<file path="config.mk">
export PLATFORM = asap7
export DESIGN_NAME = power_gate_ctrl_flat
export DESIGN_NICKNAME = d
export VERILOG_FILES = /design/src/rtl/power_gate_ctrl_pkg.sv /design/src/rtl/power_gate_ctrl_if.sv /design/src/rtl/power_gate_ctrl_stagger.sv /design/src/rtl/power_gate_ctrl.sv /design/src/flat_wrapper.sv
export SDC_FILE = /design/constraint.sdc
export NUM_CORES = 1
export LEC_CHECK = 0
export ABC_AREA = 1
export BUFFER_PORTS_ARGS = -buffer_cell BUFx2_ASAP7_75t_R
export CAP_MARGIN = 20
export CELL_PAD_IN_SITES_DETAIL_PLACEMENT = 1
export CELL_PAD_IN_SITES_GLOBAL_PLACEMENT = 2
export CORE_MARGIN = 1.5
export CORE_UTILIZATION = 39
export CORNER = BC
export CTS_BUF_LIST = BUFx8_ASAP7_75t_R
export DETAILED_ROUTE_END_ITERATION = 10
export PLACE_DENSITY_LB_ADDON = 0.1
export SLEW_MARGIN = 20
export SYNTH_ARGS = -nofsm -noshare
export SYNTH_HDL_FRONTEND = slang
export SYNTH_SLANG_ARGS = --single-unit
</file>
<file path="constraint.sdc">
# times in ps, capacitances in fF
create_clock -name clk -period 174 [get_ports clk]
set_input_delay 8.7 -clock clk [delete_from_list [all_inputs] [get_ports clk]]
set_output_delay 8.7 -clock clk [all_outputs]
set_load 2 [all_outputs]
</file>
<file path="src/rtl/power_gate_ctrl_pkg.sv">
// ----------------------------------------------------------------------------
// pg_pkg
// Shared definitions for the power-gate controller slice.
//   - 3-bit state encodings (PG_ST_*) and the matching pg_state_e enum
//   - PG_OFF / PG_ON helper constants (the two stable states)
//   - pg_iso_open(): states in which the isolation clamps are released
// Configuration macro: RETENTION_EN (the RESTORE/SAVE encodings are always
// reserved so pg_state values stay identical across both builds).
// ----------------------------------------------------------------------------
package pg_pkg;

    localparam logic [2:0] PG_ST_OFF     = 3'd0;
    localparam logic [2:0] PG_ST_PWR_UP  = 3'd1;
    localparam logic [2:0] PG_ST_RESTORE = 3'd2;
    localparam logic [2:0] PG_ST_DEISO   = 3'd3;
    localparam logic [2:0] PG_ST_ON      = 3'd4;
    localparam logic [2:0] PG_ST_ISO     = 3'd5;
    localparam logic [2:0] PG_ST_SAVE    = 3'd6;
    localparam logic [2:0] PG_ST_PWR_DN  = 3'd7;

    localparam logic [2:0] PG_OFF = PG_ST_OFF;
    localparam logic [2:0] PG_ON  = PG_ST_ON;

    typedef enum logic [2:0] {
        ST_OFF     = PG_ST_OFF,
        ST_PWR_UP  = PG_ST_PWR_UP,
        ST_RESTORE = PG_ST_RESTORE,
        ST_DEISO   = PG_ST_DEISO,
        ST_ON      = PG_ST_ON,
        ST_ISO     = PG_ST_ISO,
        ST_SAVE    = PG_ST_SAVE,
        ST_PWR_DN  = PG_ST_PWR_DN
    } pg_state_e;

    // Clamps open in DEISO and stay open through ON; every other state clamps.
    function automatic logic pg_iso_open(input pg_state_e s);
        return (s == ST_DEISO) || (s == ST_ON);
    endfunction

endpackage

</file>
<file path="src/rtl/power_gate_ctrl_if.sv">
// ----------------------------------------------------------------------------
// power_gate_ctrl_if
// Handshake and switch-control bundle between the system power manager
// (master) and the power-gate controller (slave).
//   pwr_up_req / pwr_down_req : level requests from the power manager
//   pwr_ack                   : 1-cycle completion pulse
//   sw_en_n[N_SW-1:0]         : PMOS header gate drives, 0 = conducting
//   iso_en                    : output isolation clamp enable
//   domain_on                 : domain fully powered and unclamped
//   pg_state                  : controller state (pg_pkg encoding)
//   ret_save / ret_restore    : retention strobes (only with RETENTION_EN)
// Configuration macro: RETENTION_EN adds the retention strobes.
// ----------------------------------------------------------------------------
interface power_gate_ctrl_if #(
    parameter int N_SW = 4
);
    logic            pwr_up_req;
    logic            pwr_down_req;
    logic            pwr_ack;
    logic [N_SW-1:0] sw_en_n;
    logic            iso_en;
    logic            domain_on;
    logic [2:0]      pg_state;
`ifdef RETENTION_EN
    logic            ret_save;
    logic            ret_restore;
`endif

    modport master (
        output pwr_up_req, pwr_down_req,
        input  pwr_ack, sw_en_n, iso_en, domain_on, pg_state
`ifdef RETENTION_EN
        , input ret_save, ret_restore
`endif
    );

    modport slave (
        input  pwr_up_req, pwr_down_req,
        output pwr_ack, sw_en_n, iso_en, domain_on, pg_state
`ifdef RETENTION_EN
        , output ret_save, ret_restore
`endif
    );

endinterface

</file>
<file path="src/rtl/power_gate_ctrl_stagger.sv">
// ----------------------------------------------------------------------------
// pg_stagger_seq
// Staggered header-switch enable sequencer. On start it turns on segment 0
// immediately, then one more segment every STAGGER cycles. STAGGER cycles
// after the last segment it raises done for one cycle. off switches every
// segment off at once.
// Ports:
//   clk, rst  : clock, asynchronous active-high reset
//   start     : begin a power-up sequence (takes effect at this edge)
//   off       : open all switches (takes priority over start)
//   sw_en_n   : registered PMOS gate drives, 0 = conducting
//   done      : high in the cycle the final STAGGER interval expires
// Configuration macro: none.
// ----------------------------------------------------------------------------
module pg_stagger_seq
    import pg_pkg::*;
#(
    parameter int N_SW    = 4,
    parameter int STAGGER = 3
) (
    input  logic            clk,
    input  logic            rst,
    input  logic            start,
    input  logic            off,
    output logic [N_SW-1:0] sw_en_n,
    output logic            done
);

    localparam int CNT_W = $clog2(STAGGER + 1);
    localparam int SEG_W = $clog2(N_SW + 1);

    localparam logic [CNT_W-1:0] CNT_LAST = CNT_W'(STAGGER - 1);
    localparam logic [SEG_W-1:0] SEG_ALL  = SEG_W'(N_SW);
    localparam logic [N_SW-1:0]  ALL_OFF  = '1;
    localparam logic [N_SW-1:0]  SEG_BIT0 = N_SW'(1);

    logic             active;
    logic [CNT_W-1:0] cnt;
    // Number of segments already conducting; also the index of the next one.
    logic [SEG_W-1:0] seg;
    logic             at_last;

    assign at_last = (cnt == CNT_LAST);
    assign done    = active && at_last && (seg == SEG_ALL);

    // Segment 0 is enabled on the start edge itself, so seg begins at 1.
    // cnt counts 0..STAGGER-1 and seg stops at N_SW, so neither wraps.
    always_ff @(posedge clk or posedge rst) begin
        if (rst) begin
            sw_en_n <= ALL_OFF;
            active  <= 1'b0;
            cnt     <= '0;
            seg     <= '0;
        end else if (off) begin
            sw_en_n <= ALL_OFF;
            active  <= 1'b0;
            cnt     <= '0;
            seg     <= '0;
        end else if (start) begin
            sw_en_n <= ALL_OFF << 1;
            active  <= 1'b1;
            cnt     <= '0;
            seg     <= SEG_W'(1);
        end else if (active) begin
            if (at_last) begin
                cnt <= '0;
                if (seg == SEG_ALL) begin
                    active <= 1'b0;
                end else begin
                    sw_en_n <= sw_en_n & ~(SEG_BIT0 << seg);
                    seg     <= seg + 1'b1;
                end
            end else begin
                cnt <= cnt + 1'b1;
            end
        end
    end

endmodule

</file>
<file path="src/rtl/power_gate_ctrl.sv">
// ----------------------------------------------------------------------------
// power_gate_ctrl
// Power-gating sequencer for one switched domain. Handles the req/ack
// handshake with the system power manager, staggers header-switch turn-on
// to limit inrush, and drives the isolation clamps (plus retention strobes
// when enabled).
// Ports:
//   clk  : clock, rising edge
//   rst  : asynchronous active-high reset, forces OFF immediately
//   pg   : power_gate_ctrl_if.slave (requests in; ack, switch, clamp,
//          status and retention outputs)
// Parameters: N_SW header segments (>=1), STAGGER cycles between enables (>=1)
// Configuration macro: RETENTION_EN inserts RESTORE (power-up) and SAVE
// (power-down) states with their 1-cycle strobes.
// All outputs decode from the state register or sequencer flops.
// ----------------------------------------------------------------------------
module power_gate_ctrl
    import pg_pkg::*;
#(
    parameter int N_SW    = 4,
    parameter int STAGGER = 3
) (
    input  logic              clk,
    input  logic              rst,
    power_gate_ctrl_if.slave  pg
);

    pg_state_e       state;
    pg_state_e       next_state;
    logic            seq_start;
    logic            seq_off;
    logic            seq_done;
    logic [N_SW-1:0] sw_en_n;

    // State register; reset lands straight in OFF without a staggered shutdown.
    always_ff @(posedge clk or posedge rst) begin
        if (rst) begin
            state <= pg_state_e'(PG_OFF);
        end else begin
            state <= next_state;
        end
    end

    // Next-state logic. Requests are only looked at in OFF and ON; a power-down
    // request wins in ON even if power-up is still asserted.
    always_comb begin
        next_state = state;
        case (state)
            ST_OFF: begin
                if (pg.pwr_up_req) begin
                    next_state = ST_PWR_UP;
                end
            end
            ST_PWR_UP: begin
                if (seq_done) begin
`ifdef RETENTION_EN
                    next_state = ST_RESTORE;
`else
                    next_state = ST_DEISO;
`endif
                end
            end
`ifdef RETENTION_EN
            ST_RESTORE: next_state = ST_DEISO;
            ST_SAVE:    next_state = ST_PWR_DN;
`endif
            ST_DEISO:   next_state = ST_ON;
            ST_ON: begin
                if (pg.pwr_down_req) begin
                    next_state = ST_ISO;
                end
            end
            ST_ISO: begin
`ifdef RETENTION_EN
                next_state = ST_SAVE;
`else
                next_state = ST_PWR_DN;
`endif
            end
            ST_PWR_DN:  next_state = ST_OFF;
            default:    next_state = ST_OFF;
        endcase
    end

    // The sequencer acts on the same edge as the state change so that the
    // first segment conducts in the first PWR_UP cycle and all segments open
    // in the first PWR_DN cycle.
    assign seq_start = (state == ST_OFF) && (next_state == ST_PWR_UP);
    assign seq_off   = (next_state == ST_PWR_DN);

    pg_stagger_seq #(
        .N_SW    (N_SW),
        .STAGGER (STAGGER)
    ) u_stagger (
        .clk     (clk),
        .rst     (rst),
        .start   (seq_start),
        .off     (seq_off),
        .sw_en_n (sw_en_n),
        .done    (seq_done)
    );

    assign pg.sw_en_n   = sw_en_n;
    assign pg.iso_en    = ~pg_iso_open(state);
    assign pg.pwr_ack   = (state == ST_DEISO) || (state == ST_PWR_DN);
    assign pg.domain_on = (state == pg_state_e'(PG_ON));
    assign pg.pg_state  = state;
`ifdef RETENTION_EN
    assign pg.ret_save    = (state == ST_SAVE);
    assign pg.ret_restore = (state == ST_RESTORE);
`endif

endmodule

</file>
<file path="src/flat_wrapper.sv">
// flat-port wrapper written by rule: the top's interface ports become plain ports
module power_gate_ctrl_flat import pg_pkg::*;
#(
    parameter int N_SW    = 4,
    parameter int STAGGER = 3
)
  (clk, rst, pg_pwr_up_req, pg_pwr_down_req, pg_pwr_ack, pg_sw_en_n, pg_iso_en, pg_domain_on, pg_pg_state);
  power_gate_ctrl_if #(.N_SW(N_SW)) pg_i ();
  input  logic clk;
  input  logic rst;
  input wire logic [$bits(pg_i.pwr_up_req)-1:0] pg_pwr_up_req;
  input wire logic [$bits(pg_i.pwr_down_req)-1:0] pg_pwr_down_req;
  output wire logic [$bits(pg_i.pwr_ack)-1:0] pg_pwr_ack;
  output wire logic [$bits(pg_i.sw_en_n)-1:0] pg_sw_en_n;
  output wire logic [$bits(pg_i.iso_en)-1:0] pg_iso_en;
  output wire logic [$bits(pg_i.domain_on)-1:0] pg_domain_on;
  output wire logic [$bits(pg_i.pg_state)-1:0] pg_pg_state;
  assign pg_i.pwr_up_req = pg_pwr_up_req;
  assign pg_i.pwr_down_req = pg_pwr_down_req;
  assign pg_pwr_ack = pg_i.pwr_ack;
  assign pg_sw_en_n = pg_i.sw_en_n;
  assign pg_iso_en = pg_i.iso_en;
  assign pg_domain_on = pg_i.domain_on;
  assign pg_pg_state = pg_i.pg_state;
  power_gate_ctrl #(.N_SW(N_SW), .STAGGER(STAGGER)) u_core (.clk(clk), .rst(rst), .pg(pg_i));
endmodule
</file>
-- Word level (Yosys, flattened, before mapping)
Cells that the tools add are included.
- output and inout bits: 10
- input port bits: 4
- word-level logic and storage cells: 53
- register bits: 13
- multiplexer cells: 23
- equality and inequality tests: 10
- shift operators: 1
- $add $sub $neg: 2
- bitwise gates (word level): 3
- reductions and logical operators: 9
- operators with widths (cell ; number):
    3-bit two-way mux ; 8
    4-bit two-way mux ; 5
    3-bit == test, second input constant ; 5
    3-bit case mux with 5 select lines ; 1
    2-bit two-way mux ; 4
    3-bit by 1-bit == test with 1-bit output, second input constant ; 2
    3-bit nonzero test ; 2
    1-bit two-way mux ; 5
    4-bit bitwise AND ; 1
    4-bit NOT ; 1
    1-bit by 3-bit << shifter with 4-bit output, first input constant ; 1
    3-bit by 1-bit adder with 3-bit output, second input constant ; 1
    3-bit by 2-bit == test with 1-bit output, second input constant ; 1
    1-bit logical AND ; 3
    3-bit zero test ; 1
    3-bit by 1-bit inequality test with 1-bit output, second input constant ; 1
    3-bit AND reduction ; 1
    2-bit by 1-bit adder with 2-bit output, second input constant ; 1
    2-bit == test, second input constant ; 1
    1-bit logical OR ; 2
    1-bit NOT ; 1

-- Depth between registers and ports, before layout
Gate-level depths: netlist (run 1).
- depth in word-level cells: 9
- gate-level depth with buffers: 7
- gate-level depth less buffers: 6

-- Hierarchy
Synthesis (run 1) repeated with hierarchy kept, for this count alone.
- cells, all modules: 98
- area total of the unflattened synthesis: 13.691 um^2
- modules (own cells, without submodules) (module ; cells an instance ; area an instance (um^2) ; sequential area each (um^2) ; times used):
    pg_stagger_seq ; 73 ; 10.060 ; 3.791 ; 1
    power_gate_ctrl ; 25 ; 3.630 ; 1.137 ; 1

-- Worst setup path after synthesis (run 1)
OpenSTA, ideal clock, no wires.
- kind: register to register
- from: register u_core.state[1], in the netlist u_core.pg.pg_state[1]
- to: register u_core.u_stagger.sw_en_n[0]
- period minus slack after synthesis: 153.8 ps
- library setup time: 15.0 ps
- data required time: 159.0 ps
- path buffers: 0
- path slack: 20.2 ps
- arrival time: 138.8 ps
- stages on the path, launching flop included: 7
- cells stage by stage: DFFASRHQNx1 INVx4 NOR3x2 NOR2x2 NAND2x2 NAND2x1 NAND2x2
- cells in the longest elaborated chain, start to end: 6
- elaborated cells on any way between the ends: 18
- classes of those cells: eq/ne: 7; mux: 6; reduce/logical: 5
- RTL lines (item ; line ; source):
    start, declared ; power_gate_ctrl.sv:28 ; pg_state_e state;
    start signal, assigned ; power_gate_ctrl.sv:38 ; state <= pg_state_e'(PG_OFF);
    start signal, assigned ; power_gate_ctrl.sv:40 ; state <= next_state;
    3-bit == test (tied with other cells) ; power_gate_ctrl.sv:48 ; case (state)
    3-bit case mux with 5 select lines ; power_gate_ctrl.sv:48 ;
    3-bit by 1-bit == test with 1-bit output ; power_gate_ctrl.sv:88 ; assign seq_start = (state == ST_OFF) && (next_state == ST_PWR_UP);
    1-bit logical AND ; power_gate_ctrl.sv:88 ;
    3-bit by 1-bit inequality test with 1-bit output (no line) (tied with other cells) ; - ;
    3-bit AND reduction (no line) / 4-bit two-way mux (equally long branches) ; - ;
    end signal, assigned ; power_gate_ctrl_stagger.sv:60 ; sw_en_n <= ALL_OFF << 1;
    end signal, assigned ; power_gate_ctrl_stagger.sv:70 ; sw_en_n <= sw_en_n & ~(SEG_BIT0 << seg);
    end, declared ; power_gate_ctrl_stagger.sv:25 ; output logic [N_SW-1:0] sw_en_n,
Parallel ways exist; a longest one is shown, timed or not.
A chain may end at the register's enable or synchronous reset.

-- Final worst setup path (run 1)
- from: register u_core.state[0], in the netlist u_core.pg.pg_state[0]
- to: output port pg_iso_en
- cells in the longest elaborated chain, start to end: 3
- elaborated cells on any way between the ends: 4
- classes of those cells: eq/ne: 2; bitwise: 1; reduce/logical: 1
- RTL lines (item ; line ; source):
    3-bit by 2-bit == test with 1-bit output / 3-bit == test (equally long branches) ; power_gate_ctrl_pkg.sv:37 ; return (s == ST_DEISO) || (s == ST_ON);
    1-bit logical OR (*) ; power_gate_ctrl_pkg.sv:37 ;
    1-bit NOT (*) ; power_gate_ctrl.sv:104 ; assign pg.iso_en = ~pg_iso_open(state);
    end, declared ; flat_wrapper.sv:15 ; output wire logic [$bits(pg_i.iso_en)-1:0] pg_iso_en;
Every way passes the cells marked *; elsewhere a longest branch is shown, timed or not.

==> key figures, run 1 <==
Cells and area
  • Share of cells above drive strength 1: 35.09%
  • Final net count: 119
  • Antenna cell count: 0
  • Most frequent cells in the layout: 15 x BUFx2, 14 x INVx1, 13 x DFFASRHQNx1, 13 x TIEHIx1, 9 x NOR2x1
  • Commonest non-fill, non-tap cell in the layout: BUFx2
  • FILL cells: 204
  • Area Growth Syn to Fin: 27.73%

Placement
  • Port Buffers: 13
  • DP HPWL: 170.8 um
  • GP Congestion: 0.4770
  • Pre-CTS setup slack: 8.419 ps

Global routing
  • Gr ovfl total: 0
  • First-pass GRT wire length: 339 um
  • Largest net degree at the start of global routing: 14
  • Overall Global Routing Usage: 3.799%
  • Vias in the first global route: 792

Power
  • Sequential power share: 30.7%
  • Leak Pwr: 7.620 nW
  • P_int: 0.0003946 W
  • Clock power frac: 16.9%
  • Switching power: 0.0003106 W
  • Power density over the cells: 46060 nW/um^2
  • Switch share: 44.05%
  • Logic pwr share: 52.4%
  • VDD IR max: 16.84 mV

Synth
  • Post-Syn Area per Cell: 0.1462 um^2
  • Top-area cell type share of the netlist area: 41.12%
  • Mapped Area: 11.99 um^2
  • Post-synth top area cell: DFFASRHQNx1
  • Top post-synthesis cells by area: DFFASRHQNx1 41%, NOR2x1 6.6%, NAND3x1 5.4%
  • Yosys Warn Count: 1
  • Unique masters post-synth: 22
  • Synth Register Bits: 13
  • Mapped Cells: 82
  • Register area share after synthesis: 41.12%

Worst setup path
  • Most frequent CP cell: NOR2x1
  • Arr. time, crit path: 159 ps
  • Crit Path Max Fanout: 5
  • Crit Path Class: reg -> out
  • Critical Path Sink Type: output pin
  • Critical-path cell list: NAND2x2, NOR2x1, NOR2x1, BUFx2
  • WP buf/inv: 1
  • CP Data Required Time: 165 ps
  • Startpoint Class: flop
  • Delay of the slowest critical-path stage: 63 ps
  • Slowest-stage cell, CP: DFFASRHQNx1
  • CP top delay family: flip-flops

Job
  • Max-Cap Viols: 0

Floorplanning
  • Core box area: 29.74 um^2
  • Die Span X: 8.543 um
  • Initial core utilization: 40.30%
  • Die H: 8.543 um
  • Die Area: 72.98 um^2
  • # rows: 20
  • Io pins: 14

Timing
  • Fin crit share: 96.50%
  • Clk_skew: 0.8945 ps
  • TNS Setup: 0 ps
  • Final critical path time including I/O delays and setup: 167.9 ps
  • Slew headroom: 71.61%
  • Finish-stage setup viols: 0
  • Max Slew Vio Count: 0
  • RSZ-0062 raised after global routing: false
  • Min Hold Slack: 5.961 ps
  • Max frequency: 5956 MHz
  • Final Hold Fails: 0
  • Measured slew at the worst slew-check pin: 90.84 ps
  • Fin worst setup slack: 6.092 ps

Route
  • Final ANT Viol Nets: 0
  • Wire per inst: 1.344 um
  • Vias: 764
  • Initial DRC Count: 22
  • DR pass1 iterations: 4
  • Via/cell ratio: 4.961
  • Post-route DRC: 0
  • Routed WL: 207 um

Clocking
  • CTS tree: built
  • Clock sink total: 13
  • CTS root buffer: BUFx8
  • H-tree Lvls: 1
  • Clk buf depth: 2
  • Skew-Pair Late Insertion Delay: 32 ps
  • Worst-path clk slew: 10 ps
  • CTS buffer count: 3
  • Post-cts resize count: 0

Min path
  • Worst min-delay path class: in -> reg

Status
  • Run status: finished, final reports clean
[registers in the layout, indices dropped and copies added, names as in the netlist]
| register | count |
|---|---|
| u_core.u_stagger.active | 1 |
| u_core.u_stagger.seg | 3 |
| u_core.u_stagger.sw_en_n | 4 |
| u_core.pg.pg_state | 3 |
| u_core.u_stagger.cnt | 2 |
[metal layers]
layer	share of wire (%)	track usage, %	vias up	wire (um)
M1	-	-	305	-
M2	41	8.517	421	85
M3	48	7.304	26	99
M4	4.8	1.224	12	10
M5	5.3	1.541	0	11
M6	0	0	0	0
M7	0	0	-	0
[final cells by class]
| type | count | area, um^2 | area share, % |
|---|---|---|---|
| Clock buffer | 3 | 0.5249 | 3.429 |
| Clock inverter | 1 | 0.04374 | 0.2857 |
| Inverter | 16 | 0.8019 | 5.238 |
| Multi-Input combinational cell | 49 | 5.832 | 38.10 |
| Sequential cell | 13 | 4.928 | 32.19 |
| Tap cell | 40 | 1.166 | 7.619 |
| Tie cell | 13 | 0.5686 | 3.714 |
| Timing Repair Buffer | 19 | 1.443 | 9.429 |
[power groups by stage]
stage | Clock (W) | Sequential, W | Combinational (W)
detailed placement | 0 | 0.000220 | 0.000371
CTS | 0.000121 | 0.000217 | 0.000374
finish | 0.000119 | 0.000216 | 0.000369
floorplan | 0 | 0.000205 | 0.000335
global placement | 0 | 0.000218 | 0.000370
global route | 0.000124 | 0.000220 | 0.000389
[stage by stage]
stage	std cells	area (um^2)	total power, W	util, %
after floorplan	94	12.51	0.0005402	-
after detailed placement	148	14.59	0.0005907	49.07
after CTS	154	15.31	0.0007125	51.47
after global routing	154	15.31	0.0007326	51.47
after global placement	148	14.59	0.0005879	49.07
final	154	15.31	0.0007052	51.47
[cells in the mapped netlist, drive strengths merged]
cell	instances
NOR2	11
NAND3	4
AND2	3
AO221	1
AND3	4
BUF	3
DFFASRHQN	13
INV	16
OAI21	4
NOR3	2
OA21	2
AO21	5
AOI211	2
NAND2	8
AOI21	3
TIEHI	1
[final timing paths]
path                                             startpoint                          end  slack, ps  depth (start not counted)
worst max-delay path                  u_core.pg.pg_state[0]                    pg_iso_en          6                          4
worst min-delay path                        pg_pwr_down_req        u_core.pg.pg_state[0]          6                          3
worst max register to register        u_core.pg.pg_state[0]  u_core.u_stagger.sw_en_n[0]          7                          5
worst min register to register  u_core.u_stagger.sw_en_n[1]  u_core.u_stagger.sw_en_n[1]         39                          1
max in group asynchronous                               rst  u_core.u_stagger.sw_en_n[0]        127                          3
min in group asynchronous                               rst      u_core.u_stagger.cnt[1]          8                          3
[cells by family after synthesis]
family,Yosys count,synth area share (%)
AO/OA/AOI/OAI,17,16.55
AND/OR/NAND/NOR,32,32.12
buffers and inverters,19,9.854
flip-flops,13,41.12
other,1,0.3650
[tightest hold or removal path, delay by kind of cell]
kind / cells / cell delay (ps)
AO/OA/AOI/OAI: 1 / 19
buffers and inverters: 2 / 22
[repair_timing]
item                                   CTS  global route
hold buffers                             2             0
setup buffers                            0             0
endpoints found under the hold margin   10             0
Power figures use the tool's default switching activity.
==> inputs of run 2 (changes only) <==
Settings changed: ABC_AREA 1 to default, CORE_UTILIZATION 39 to 37.
==> key figures, run 2 <==
Clocking
  • Worst-path clk slew: 9 ps
  • H-tree Lvls: 1
  • Skew-Pair Late Insertion Delay: 33 ps
  • Post-cts resize count: 0
  • Clk buf depth: 2
  • CTS tree: built
  • CTS root buffer: BUFx8
  • Clock sink total: 13
  • CTS buffer count: 3
  • Setup bufs post-CTS: 0

Cells and area
  • Area of the multi-input gates: 4.155 um^2
  • Area Growth Syn to Fin: 30.29%
  • Max reg flops: 4
  • Antenna cell count: 0
  • Storage cell area: 4.928 um^2
  • Most flop-heavy register: u_core.u_stagger.sw_en_n
  • Most frequent cells in the layout: 14 x BUFx2, 13 x DFFASRHQNx1, 13 x TIEHIx1
  • Non-filler cells, final: 140
  • Commonest non-fill, non-tap cell in the layout: BUFx2
  • Share of cells above drive strength 1: 32.69%
  • Final net count: 109
  • FILL cells: 194

Timing
  • Clk_skew: 1.006 ps
  • Max Slew Vio Count: 0
  • TNS Setup: 0 ps
  • Fin crit share: 93.14%
  • Fin worst setup slack: 11.94 ps
  • Measured slew at the worst slew-check pin: 90.39 ps
  • RSZ-0062 raised after global routing: false
  • Max frequency: 6171 MHz
  • Slew headroom: 71.75%
  • Final Hold Fails: 0
  • Finish-stage setup viols: 0
  • Final critical path time including I/O delays and setup: 162.1 ps

Synth
  • Most frequent cell after synthesis: DFFASRHQNx1
  • Unique masters post-synth: 22
  • Register area share after synthesis: 48.99%
  • Synth Register Bits: 13
  • Fraction of registers with async set or reset after synthesis: 100.0%
  • Top-area cell type share of the netlist area: 48.99%
  • Mapped Cells: 75
  • Post-synth top area cell: DFFASRHQNx1
  • Top FF cell, synth: DFFASRHQNx1
  • Mapped Area: 10.06 um^2
  • Yosys Warn Count: 1
  • Post-synth top cells: 13 x DFFASRHQNx1, 11 x INVx1, 8 x AO21x1, 7 x AND3x1, 6 x AND2x2
  • Post-Syn Area per Cell: 0.1341 um^2
  • Top post-synthesis cells by area: DFFASRHQNx1 49%, AO21x1 7.0%, AND3x1 6.1%

Worst setup path
  • CP Data Required Time: 165 ps
  • Most frequent CP cell: NOR2x1
  • WP buf/inv: 1
  • Startpoint Class: flop
  • CP top delay family: flip-flops
  • Critical Path Sink Type: output pin
  • Crit Path Class: reg -> out
  • Slowest-stage cell, CP: DFFASRHQNx1
  • Instance count on the critical path: 4
  • Arr. time, crit path: 153 ps
  • Critical-path cell list: NOR2x1, AND2x2, NOR2x1, BUFx2
  • Crit Path Max Fanout: 7
  • Delay of the slowest critical-path stage: 61 ps
  • Worst r2r path cells: 4

Placement
  • GP Congestion: 0.4753
  • Port Buffers: 13
  • Placed cell count: 135
  • Pre-CTS setup slack: 28.19 ps
  • DP HPWL: 153.9 um

Global routing
  • Overall Global Routing Usage: 3.800%
  • Gr ovfl total: 0
  • Largest net degree at the start of global routing: 14
  • Vias in the first global route: 725
  • First-pass GRT wire length: 326 um

Route
  • Initial DRC Count: 10
  • Post-route DRC: 0
  • Final ANT Viol Nets: 0
  • DR pass1 iterations: 2
  • Wire per inst: 1.400 um
  • Vias: 731
  • Via/cell ratio: 5.221
  • Routed WL: 196 um

Job
  • Max-Cap Viols: 0

Floorplanning
  • Initial core utilization: 39.93%
  • Die Span X: 8.214 um
  • Die Area: 67.47 um^2
  • Core box area: 25.19 um^2
  • Io pins: 14
  • Die H: 8.214 um
  • # rows: 18

Min path
  • Worst min-delay path class: in -> reg
  • Worst Hold Depth: 3

Status
  • Run status: finished, final reports clean

Power
  • VDD IR max: 18.30 mV
  • Power density over the cells: 44530 nW/um^2
  • Leak Pwr: 6.620 nW
-- run 2: changes by cell type in the layout (fill, tap and decap cells not counted), moves of 3 or more --
cell / before / now
NAND3x1: 4 / 0
AND2x2: 3 / 6
AO21x1: 4 / 8
BUFx3: 4 / 1
AND3x1: 4 / 7
NOR2x1: 9 / 3
NAND2x2: 4 / 0
-- run 2: cell type report --
class | instances | area share (%)
clock buffer | 3 | 4.004
clock inverter | 1 | 0.3337
inverter | 15 | 5.562
multi-input combinational | 44 | 31.70
sequential | 13 | 37.60
tap | 36 | 8.009
tie | 13 | 4.338
timing repair buffer | 15 | 8.454
-- run 2: kinds of logic (layout without fill, tap and decap cells) --
family	Yosys count	in the layout	share of synthesized area, %
other	1	13	0.4348
AOI/OAI and AO/OA	17	17	16.81
and+or+nand+nor	27	27	24.49
DFF	13	13	48.99
buffers and inverters	17	34	9.275
-- run 2: stage by stage --
step           hold slack [ps]  cell area, um^2  total power, W  utilization [%]
2_1_floorplan            13.05            10.59       0.0004157                -
3_3_place_gp             29.06            12.47       0.0004669            49.48
3_5_place_dp             29.64            12.47       0.0004679            49.48
4_1_cts                  3.896            13.11       0.0005874            52.03
5_1_grt                  4.056            13.11       0.0006068            52.03
6_report                 4.139            13.11       0.0005837            52.03
-- run 2: final timing paths --
path                                              from                     endpoint  slack, ps
hold / removal                         pg_pwr_down_req        u_core.pg.pg_state[0]          4
setup / recovery                 u_core.pg.pg_state[1]                    pg_iso_en         12
setup reg to reg                 u_core.pg.pg_state[0]  u_core.u_stagger.sw_en_n[3]         26
min in group asynchronous                          rst      u_core.u_stagger.seg[0]          7
hold reg to reg            u_core.u_stagger.sw_en_n[2]  u_core.u_stagger.sw_en_n[2]         39
max in group asynchronous                          rst  u_core.u_stagger.sw_en_n[3]        127
-- run 2: routing by layer --
| metal | global-route usage [%] | vias to the layer above | wire (um) |
|---|---|---|---|
| M1 | - | 290 | - |
| M2 | 8.139 | 400 | 80 |
| M3 | 6.814 | 33 | 88 |
| M4 | 1.332 | 8 | 17 |
| M5 | 2.522 | 0 | 10 |
| M6 | 0 | 0 | 0 |
| M7 | 0 | - | 0 |
-- run 2: where the power goes --
part	internal, W	switching [W]	leakage (nW)
registers	0.000153	0.0000535	1.50
clock network	0.0000792	0.0000399	0.473
logic	0.000127	0.000131	4.65
total	0.000359	0.000224	6.62
-- run 2: worst register-to-register path: stages (launching register included) --
cell and delay (ps):
DFFASRHQNx1 58, AND3x1 29, OAI21x1 19, INVx2 16, AO21x2 14
-- run 2: what timing repair did --
action / in CTS / in global routing
setup endpoints to repair: 0 / 0
hold endpoints to repair: 9 / 0
hold buffers: 1 / 0
==> inputs of run 3 (changes only) <==
--- a/config.mk
+++ b/config.mk
@@ -15,2 +15,3 @@
 export CTS_BUF_LIST = BUFx8_ASAP7_75t_R
+export CTS_CLUSTER_DIAMETER = 20
 export DETAILED_ROUTE_END_ITERATION = 10
==> constraint.sdc (replaced) <==
# times in ps, capacitances in fF
create_clock -name clk -period 168 [get_ports clk]
set_input_delay 16.8 -clock clk [delete_from_list [all_inputs] [get_ports clk]]
set_output_delay 16.8 -clock clk [all_outputs]
set_load 2 [all_outputs]
==> key figures, run 3 (synthesis results as in run 2) <==
Clocking
  • CTS tree: built
  • Clk buf depth: 2
  • Post-cts resize count: 0
  • CTS root buffer: BUFx8
  • Skew-Pair Late Insertion Delay: 32 ps
  • CTS buffer count: 3
  • H-tree Lvls: 1
  • Worst-path clk slew: 9 ps
  • Clock sink total: 13

Placement
  • DP Area: 12.47 um^2
  • Placed cell count: 135
  • GP Congestion: 0.4752
  • DP HPWL: 153.9 um
  • Port Buffers: 13
  • Pre-CTS setup slack: 22.19 ps

Floorplanning
  • Core box area: 25.19 um^2
  • # rows: 18
  • Initial core utilization: 39.93%
  • Die Span X: 8.214 um
  • Die H: 8.214 um
  • Io pins: 14
  • Die Area: 67.47 um^2

Power
  • Leak Pwr: 6.915 nW
  • Switch share: 37.92%
  • Logic pwr share: 49.0%
  • P_int: 0.0003915 W
  • Power density over the cells: 47120 nW/um^2
  • Switching power: 0.0002392 W
  • Clock power frac: 19.5%
  • VDD IR max: 19.77 mV
  • Sequential power share: 31.5%

Worst setup path
  • CP Data Required Time: 151 ps
  • Critical R2R Launch: u_core.pg.pg_state[0]
  • Critical-path cell list: INVx2, AND3x1, NOR2x1, BUFx2
  • Delay of the slowest critical-path stage: 46 ps
  • Setup slack, reg-to-reg: 16 ps
  • Crit Path Class: reg -> out
  • CP top delay family: flip-flops
  • Startpoint Class: flop
  • Arr. time, crit path: 139 ps
  • Worst r2r path cells: 5
  • Critical Path Sink Type: output pin
  • Slowest-stage cell, CP: DFFASRHQNx1
  • Crit Path Max Fanout: 4
  • Worst r2r dst: u_core.u_stagger.sw_en_n[3]
  • WP buf/inv: 2

Status
  • Run status: finished, final reports clean

Global routing
  • Gr ovfl total: 0
  • Largest net degree at the start of global routing: 14
  • First-pass GRT wire length: 335 um
  • Vias in the first global route: 735
  • Overall Global Routing Usage: 3.905%

Route
  • Via/cell ratio: 5.301
  • Routed WL: 202 um
  • Vias: 758
  • Wire per inst: 1.413 um
  • Post-route DRC: 0
  • DR pass1 iterations: 2
  • Final ANT Viol Nets: 0
  • Initial DRC Count: 12

Timing
  • Fin worst setup slack: 12.34 ps
  • Final critical path time including I/O delays and setup: 155.7 ps
  • Clk_skew: 0.9621 ps
  • Finish-stage setup viols: 0
  • RSZ-0062 raised after global routing: false
  • Fin crit share: 92.66%
  • Measured slew at the worst slew-check pin: 91.57 ps
  • Max frequency: 6424 MHz
  • Max Slew Vio Count: 0
  • Slew headroom: 71.38%
  • TNS Setup: 0 ps
  • Final Hold Fails: 0
  • Min Hold Slack: 3.342 ps

Cells and area
  • Non-filler cells, final: 143
  • Storage cell area: 4.928 um^2
  • Area Growth Syn to Fin: 33.05%
  • Most frequent cells in the layout: 13 x BUFx2, 13 x DFFASRHQNx1, 13 x TIEHIx1
  • Antenna cell count: 0
  • Post-route cell area: 13.38 um^2
  • Share of cells above drive strength 1: 34.58%
  • FILL cells: 194
  • Max reg flops: 4
  • Most flop-heavy register: u_core.u_stagger.sw_en_n
  • Area of the multi-input gates: 4.155 um^2
  • Final net count: 112

Job
  • Max-Cap Viols: 0

Min path
  • Worst min-delay path class: in -> async
-- run 3: how the worst max path moves through the flow --
stage | from | to | cells past startpoint
after floorplan | u_core.u_stagger.active | u_core.u_stagger.seg[0] | 4
after global placement | u_core.pg.pg_state[0] | u_core.u_stagger.sw_en_n[3] | 4
after detailed placement | u_core.pg.pg_state[0] | u_core.u_stagger.sw_en_n[3] | 4
after CTS | u_core.pg.pg_state[0] | pg_iso_en | 4
after global routing | u_core.pg.pg_state[2] | pg_iso_en | 4
final | u_core.pg.pg_state[2] | pg_iso_en | 4
-- run 3: cell type report --
| cell class | instances | share of cell area [%] |
|---|---|---|
| timing repair buffer | 18 | 10.35 |
| sequential | 13 | 36.82 |
| inverter | 15 | 5.447 |
| tie | 13 | 4.248 |
| tap | 36 | 7.843 |
| clock buffer | 3 | 3.922 |
| multi-input combinational | 44 | 31.05 |
| clock inverter | 1 | 0.3268 |
-- run 3: through the flow --
step | utilization [%] | total power, W
2_1_floorplan | - | 0.0004306
3_3_place_gp | 49.48 | 0.0004836
3_5_place_dp | 49.48 | 0.0004846
4_1_cts | 52.78 | 0.0006268
5_1_grt | 53.13 | 0.0006548
6_report | 53.13 | 0.0006307
-- run 3: per-layer routing --
layer  part of all wire [%]  wire length [um]  track usage [%]  vias to the layer above
M7                        0                 0                0                        -
M6                        0                 0                0                        0
M5                      4.5                 9            2.460                        0
M4                      8.4                17            1.392                        8
M3                       47                94            7.136                       36
M2                       40                81            8.302                      418
M1                        -                 -                -                      296
-- run 3: power groups by stage --
| stage | logic, W | clock network [W] | registers, W |
|---|---|---|---|
| floorplan | 0.000233 | 0 | 0.000198 |
| global placement | 0.000268 | 0 | 0.000216 |
| detailed placement | 0.000268 | 0 | 0.000217 |
| CTS | 0.000300 | 0.000124 | 0.000203 |
| global route | 0.000324 | 0.000129 | 0.000202 |
| finish | 0.000309 | 0.000123 | 0.000199 |
-- run 3: repair_timing --
action / CTS / global route
hold buffers: 0 / 0
gates cloned: 0 / 0
setup buffers: 3 / 1
endpoints found under the setup margin: 1 / 1
pin swaps: 0 / 0
